[src/rtl/axis_packet_arbiter.sv]
// axis_packet_arbiter: round-robin AXI-Stream mux that holds each grant for a whole packet
module axis_packet_arbiter #(
  parameter int N_INPUTS   = 4,
  parameter int BYTE_WIDTH = 8,
  parameter int USER_WIDTH = 8
) (
  input  logic                               CLK,
  input  logic                               RESET,
  input  logic [N_INPUTS*BYTE_WIDTH*8-1:0]   S_AXIS_TDATA,
  input  logic [N_INPUTS*BYTE_WIDTH-1:0]     S_AXIS_TKEEP,
  input  logic [N_INPUTS*USER_WIDTH-1:0]     S_AXIS_TUSER,
  input  logic [N_INPUTS-1:0]                S_AXIS_TVALID,
  input  logic [N_INPUTS-1:0]                S_AXIS_TLAST,
  output logic [N_INPUTS-1:0]                S_AXIS_TREADY,
  output logic [BYTE_WIDTH*8-1:0]            M_AXIS_TDATA,
  output logic [BYTE_WIDTH-1:0]              M_AXIS_TKEEP,
  output logic [USER_WIDTH-1:0]              M_AXIS_TUSER,
  output logic                               M_AXIS_TLAST,
  output logic [$clog2(N_INPUTS)-1:0]        M_AXIS_TID,
  output logic                               M_AXIS_TVALID,
  input  logic                               M_AXIS_TREADY
);
  localparam int DW = BYTE_WIDTH * 8;
  localparam int IW = $clog2(N_INPUTS);
  typedef enum logic {IDLE, LOCKED} state_t;
  state_t state_q, state_d;
  logic [IW-1:0] grant_q, grant_d, last_q, last_d, pick, idx;
  logic [DW-1:0] data_q;
  logic [BYTE_WIDTH-1:0] keep_q;
  logic [USER_WIDTH-1:0] user_q;
  logic [IW-1:0] tid_q;
  logic tlast_q, valid_q, s_rdy, fire;
  // Round-robin search starting after last_q; the nearest requester wins
  always_comb begin
    pick = '0;
    idx = '0;
    for (int k = N_INPUTS; k >= 1; k--) begin
      idx = IW'((int'(last_q) + k) % N_INPUTS);
      if (S_AXIS_TVALID[idx]) pick = idx;
    end
  end
  assign s_rdy = (state_q == LOCKED) && (!valid_q || M_AXIS_TREADY);
  assign fire = s_rdy && S_AXIS_TVALID[grant_q];
  assign S_AXIS_TREADY = s_rdy ? (N_INPUTS'(1) << grant_q) : '0;
  // Next state: arbitrate once in IDLE, release the grant on the accepted TLAST beat
  always_comb begin
    state_d = state_q;
    grant_d = grant_q;
    last_d = last_q;
    if (state_q == IDLE) begin
      if (|S_AXIS_TVALID) begin
        grant_d = pick;
        state_d = LOCKED;
      end
    end else if (fire && S_AXIS_TLAST[grant_q]) begin
      last_d = grant_q;
      state_d = IDLE;
    end
  end
  // Arbiter state registers; reset gives port 0 first priority
  always_ff @(posedge CLK or posedge RESET) begin
    if (RESET) begin
      state_q <= IDLE;
      grant_q <= '0;
      last_q <= IW'(N_INPUTS - 1);
    end else begin
      state_q <= state_d;
      grant_q <= grant_d;
      last_q <= last_d;
    end
  end
  // Output beat register: load on slave handshake, drop valid once consumed
  always_ff @(posedge CLK or posedge RESET) begin
    if (RESET) begin
      data_q <= '0;
      keep_q <= '0;
      user_q <= '0;
      tlast_q <= 1'b0;
      tid_q <= '0;
      valid_q <= 1'b0;
    end else if (fire) begin
      data_q <= S_AXIS_TDATA[int'(grant_q)*DW +: DW];
      keep_q <= S_AXIS_TKEEP[int'(grant_q)*BYTE_WIDTH +: BYTE_WIDTH];
      user_q <= S_AXIS_TUSER[int'(grant_q)*USER_WIDTH +: USER_WIDTH];
      tlast_q <= S_AXIS_TLAST[grant_q];
      tid_q <= grant_q;
      valid_q <= 1'b1;
    end else if (M_AXIS_TREADY) begin
      valid_q <= 1'b0;
    end
  end
  assign M_AXIS_TDATA = data_q;
  assign M_AXIS_TKEEP = keep_q;
  assign M_AXIS_TUSER = user_q;
  assign M_AXIS_TLAST = tlast_q;
  assign M_AXIS_TID = tid_q;
  assign M_AXIS_TVALID = valid_q;
endmodule

[config.mk]
export PLATFORM = asap7
export DESIGN_NAME = axis_packet_arbiter
export DESIGN_NICKNAME = d
export VERILOG_FILES = /design/src/rtl/axis_packet_arbiter.sv
export SDC_FILE = /design/constraint.sdc
export NUM_CORES = 1
export LEC_CHECK = 0
export BUFFER_PORTS_ARGS = -buffer_cell BUFx2_ASAP7_75t_R
export CAP_MARGIN = 20
export CORE_ASPECT_RATIO = 0.9
export CORE_MARGIN = 2
export CORE_UTILIZATION = 48
export CORNER = BC
export CTS_BUF_LIST = BUFx8_ASAP7_75t_R
export DETAILED_ROUTE_END_ITERATION = 12
export PLACE_DENSITY_LB_ADDON = 0.08
export SKIP_CTS_REPAIR_TIMING = 1
export SYNTH_ARGS = -nofsm -noshare
export SYNTH_HDL_FRONTEND = slang
export SYNTH_SLANG_ARGS = --single-unit
export TNS_END_PERCENT = 20
[constraint.sdc]
# times in ps, capacitances in fF
create_clock -name CLK -period 353 [get_ports CLK]
set_input_delay 70.6 -clock CLK [delete_from_list [all_inputs] [get_ports CLK]]
set_output_delay 70.6 -clock CLK [all_outputs]
set_load 1 [all_outputs]
-- After elaboration in Yosys (flattened, before gate mapping)
Index checks and enable logic that the tools add are counted.
- output and inout bits: 88
- bits in registers: 89
- input port bits: 331
- logic and storage cells: 54
- reduce and logical (&&, ||, !) cells: 9
- $lt $le $gt $ge: 5
- shifts and indexed selects: 4
- mux-type cells: 22
- bitwise gates (word level): 1
- add/sub/neg operators: 4
- operators with widths (cell ; number):
    indexed part select 256 x 9 -> 64 bit ; 1
    indexed part select 32 x 6 -> 8 bit ; 2
    < comparator 2 x 3 -> 1 bit, second input constant ; 5
    binary-select mux 1 bit (select 2 bit) ; 6
    2-to-1 mux 1 bit ; 11
    2-to-1 mux 2 bit ; 4
    adder 2 x 1 -> 2 bit, second input constant ; 2
    adder 2 bit, second input constant ; 2
    2-to-1 mux 4 bit ; 1
    AND reduction 2 bit ; 2
    OR reduction 4 bit ; 1
    left shift 1 x 2 -> 4 bit, first input constant ; 1
    logical AND 1 bit ; 3
    nonzero test 2 bit ; 1
    zero test 1 bit ; 1
    logical OR 1 bit ; 1
    inverter 1 bit ; 1

-- Logic depth before layout (Yosys ltp)
- depth after elaboration: 7
- gate-level depth with buffers: 7
- mapped depth without buffers: 5

-- Least setup slack after synthesis
No wires, ideal clock.
- path kind: in2reg
- start point: in S_AXIS_TVALID[0]
- end point: reg data_q[32] (netlist: M_AXIS_TDATA[32])
- setup time: 5.2 ps
- data arrival time: 201.6 ps
- stages: 7
- data required time: 347.8 ps
- buffers on the path: 2
- setup slack: 146.2 ps
- path through: AND2x2 AO21x1 AO22x2 BUFx6f BUFx6f OA211x2 AO21x2
- word-level cells in the longest chain between the ends: 3
- RTL lines (what ; line ; RTL):
    from (decl) ; 12 ; input logic [N_INPUTS-1:0] S_AXIS_TVALID,
    binary-select mux 1 bit (select 2 bit) ; 43 ; assign fire = s_rdy && S_AXIS_TVALID[grant_q];
    2-to-1 mux 1 bit (not written as such) ; 43 ;
    logical AND 1 bit ; 43 ;
    to (signal assigned) ; 82 ; data_q <= S_AXIS_TDATA[int'(grant_q)*DW +: DW];
    to (decl) ; 28 ; logic [DW-1:0] data_q;
No other way between the ends. The select of a mux whose other input is x is not followed.
A chain may end at the register's enable or synchronous reset.

-- Worst setup path after layout
- start point: reg grant_q[0]
- end point: reg user_q[5] (netlist: M_AXIS_TUSER[5])
- word-level cells in the longest chain between the ends: 3
- elaborated cells on any way between the ends: 4
- classes of those cells: 1 x shift; 2 x mux; 1 x reduce/logical
- RTL lines (what ; line ; RTL):
    from (decl) ; 27 ; logic [IW-1:0] grant_q, grant_d, last_q, last_d, pick, idx;
    from (signal assigned) ; 68 ; grant_q <= grant_d;
    branches (longest 3 deep; another with indexed part select 32 x 6 -> 8 bit) ; -- ;
    to (signal assigned) ; 84 ; user_q <= S_AXIS_TUSER[int'(grant_q)*USER_WIDTH +: USER_WIDTH];
    to (decl) ; 30 ; logic [USER_WIDTH-1:0] user_q;
Parallel ways; which one is timed is not known. The select of a mux whose other input is x is not followed.

==> parameters.txt <==
Parameter                              Value

Routing
  Starting DRT DRC Count    ~240
  Routed length on M3    1350 um
  M4 Wirelength    534 um
  Number of vias per cell    roughly 6.8
  WL/cell    2.42 um
  DRC violation count after routing    0
  Number of optimization iterations in the first detailed-route pass    4
  DR vias    a little under 10000
  DRT antenna net count    0
  Total wirelength of the detailed-routed design    3440 um
  M2 Routed Length    1100 um

Setup path
  Reg2Reg Setup Slack    16 ps
  Crit-path max FO    124
  Reg-to-reg critical path endpoint    M_AXIS_TUSER[5]$_DFFE_PP0P_
  Nature of the critical path startpoint    register
  Critical path data arrival time    375 ps
  Data required time of the critical path    391 ps
  CP Class    register to register
  Worst R2R Path Depth    6
  Reg2Reg Launch Point    grant_q[0]$_DFFE_PP0P_
  Critical path endpoint category    register

Clock tree
  Number of buffers created by CTS    9
  CTS sink cnt    89
  CTS tree    done
  Clock Path Buffers    2
  Register clock-pin slew on the reported worst setup and hold paths    15 ps
  Cell at the root of the clock tree    BUFx8_ASAP7_75t_R
  Clock insertion delay at the later pin of the skew report    43 ps
  Number of H-tree branching levels    3

STA
  Max-slew headroom at the worst pin    -0.114
  RSZ-0062 raised after global routing    false
  Final critical-path required period    337 ps
  Fin. max-slew vios    53
  Maximum frequency from static timing analysis    2970 MHz
  Final setup skew    approximately 3.2 ps
  Final sum of negative setup slack    0 ps
  Setup Viol. Count Final    0
  Worst setup slack after layout    about 16 ps
  Final Hold Fails    0
  Final clock period utilization by the worst path    0.954
  Transition time at the pin with the least slew margin    357 ps

Synth
  Post-Syn Area per Cell    ~0.12 um^2
  Warning count from the yosys run    1
  Ranking of synthesized cells by area    DFFASRHQNx1_ASAP7_75t_R, AO21x1_ASAP7_75t_R, AND2x2_ASAP7_75t_R
  Sequential element share of the synthesized area    0.338
  Cell accounting for the most synthesized area    DFFASRHQNx1_ASAP7_75t_R
  Area share of the leading cell type in the synthesized netlist    0.338
  Count of cell types in the netlist    23
  Total of flip-flops plus latches after synthesis    89
  Synth Cell Area    99.7 um^2
  Synth Instances    857

Floorplanning
  Vert. Die Dim    17.7 um
  Die width    ~19 um
  Num ports    419
  Area of the core region    204 um^2
  Overall die area    339 um^2
  Starting density of the core    0.489
  Number of placement rows    50

Pwr
  Power density cells    around 24000 mW/mm^2
  Pint    just over 2 mW
  Switching part of the total power    0.369
  Combinational power share    0.690
  Peak VDD IR    10.1 mV
  Switching power    about 1.2 mW
  Fraction of power consumed by sequential logic    0.227
  Static power due to leakage    77.5 nW
  Final Power    roughly 3.2 mW
  Clk pwr share    0.083

GRT
  Largest net degree at the start of global routing    between 100 and 150
  Vias in the first global route    8910
  Global routing usage summed across all routing layers    0.118
  First-pass GRT wire length    5030 um
  Final global-route overflow total    0

Layout
  Commonest cells after routing, fill and taps aside    BUFx2_ASAP7_75t_R, AO21x1_ASAP7_75t_R, AND2x2_ASAP7_75t_R
  Most common cell after layout, fill and taps aside    BUFx2_ASAP7_75t_R
  Layout cell share with drive strength beyond 1    0.625
  Number of standard cells in the layout, taps in and fillers out    roughly 1400
  Final design instance area without fill    135 um^2
  Antenna cell count    0
  Final net count    1646
  Syn-to-layout area delta    35.0%

Place
  Global placer's final weighted congestion    about 0.57
  Total instance count after detailed placement    1404
  Number of buffers inserted by port buffering    ~420
  Post-detail-place hpwl    2700 um
  Placed instance area    133 um^2
  Placement Setup Slack    76.5 ps

Job
  Count of maximum capacitance violations    0

Min path
  Worst hold path startpoint    M_AXIS_TREADY
  Tightest Hold Check Type    input port to register
  Worst min-delay path endpoint    M_AXIS_TVALID$_DFFE_PP0P_
  Hold Path Depth    2

Outcome
  Violated checks    slew limit
  Run status    complete, but fails checks
## registers in the layout (all words and copies together) (netlist names)
register	cells
M_AXIS_TDATA	64
M_AXIS_TID	2
M_AXIS_TKEEP	8
M_AXIS_TLAST	1
M_AXIS_TUSER	8
M_AXIS_TVALID	1
grant_q	2
last_q	2
state_q	1
## metal layers
metal / GRT usage / vias up
M7: 0 / -
M6: 0 / 0
M5: 0.0935 / 2
M4: 0.0777 / 309
M3: 0.193 / 844
M2: 0.230 / 4797
M1: - / 3675
## cell type report
type	count	area, um^2
Fill cell	1286	69.5
Multi-Input combinational cell	600	56.1
Sequential cell	89	33.7
Timing Repair Buffer	430	31.7
Inverter	96	4.27
Tie cell	89	3.89
Tap cell	100	2.92
Clock buffer	9	1.57
Clock inverter	6	0.437
## power groups by stage
stage / Clock, mW / Sequential, mW / Combinational [mW]
5_1_grt: 0.280 / 0.740 / 2.31
4_1_cts: 0.269 / 0.732 / 2.19
6_report: 0.266 / 0.731 / 2.22
3_3_place_gp: 0 / 0.737 / 2.17
2_1_floorplan: 0 / 0.734 / 1.80
3_5_place_dp: 0 / 0.740 / 2.18
## worst max-delay path by stage
stage | from | end | slack (ps)
final | grant_q[0]$_DFFE_PP0P_ | M_AXIS_TUSER[5]$_DFFE_PP0P_ | 16
after CTS | grant_q[0]$_DFFE_PP0P_ | M_AXIS_TDATA[51]$_DFFE_PP0P_ | 75
after floorplan | RESET | last_q[0]$_DFFE_PP1P_ | 48
after global placement | grant_q[0]$_DFFE_PP0P_ | M_AXIS_TDATA[50]$_DFFE_PP0P_ | 80
after global routing | grant_q[0]$_DFFE_PP0P_ | M_AXIS_TUSER[5]$_DFFE_PP0P_ | 42
after detailed placement | grant_q[0]$_DFFE_PP0P_ | M_AXIS_TDATA[51]$_DFFE_PP0P_ | 77
## worst max-delay path, cell delays in order, from the launching register on
cell,delay [ps]
DFFASRHQNx1_ASAP7_75t_R,58
BUFx6f_ASAP7_75t_R,28
AND2x2_ASAP7_75t_R,60
AO21x1_ASAP7_75t_R,17
OR2x2_ASAP7_75t_R,16
OA211x2_ASAP7_75t_R,25
AO21x2_ASAP7_75t_R,18
## metrics by stage
step,hold WS [ps],util
finish,35.9,0.660
detailed placement,38.3,0.650
floorplan,37.0,-
global placement,38.7,0.650
global route,33.6,0.660
CTS,33.4,0.660
## synthesized netlist by cell type
library cell,number
AND2x2_ASAP7_75t_R,169
AND3x1_ASAP7_75t_R,1
AND4x1_ASAP7_75t_R,1
AO21x1_ASAP7_75t_R,206
AO21x2_ASAP7_75t_R,40
AO221x1_ASAP7_75t_R,4
AO22x1_ASAP7_75t_R,1
AO22x2_ASAP7_75t_R,1
AOI21x1_ASAP7_75t_R,2
AOI22x1_ASAP7_75t_R,1
BUFx2_ASAP7_75t_R,62
BUFx3_ASAP7_75t_R,4
BUFx6f_ASAP7_75t_R,5
DFFASRHQNx1_ASAP7_75t_R,89
INVx1_ASAP7_75t_R,94
INVx2_ASAP7_75t_R,2
NAND2x1_ASAP7_75t_R,3
OA211x2_ASAP7_75t_R,84
OA21x2_ASAP7_75t_R,2
OAI21x1_ASAP7_75t_R,3
OR2x2_ASAP7_75t_R,81
OR3x1_ASAP7_75t_R,1
TIEHIx1_ASAP7_75t_R,1
## kinds of logic (layout without fill, tap and decap cells)
| logic type | count (synthesis) | count (layout) | synth area share |
|---|---|---|---|
| AND/OR/NAND/NOR | 256 | 256 | 0.225 |
| AO/OA/AOI/OAI | 344 | 344 | 0.338 |
| flip-flops | 89 | 89 | 0.338 |
| other | 1 | 89 | 0.000439 |
| buffers and inverters | 167 | 541 | 0.0986 |
No activity file was read; power rests on OpenSTA's default activity.
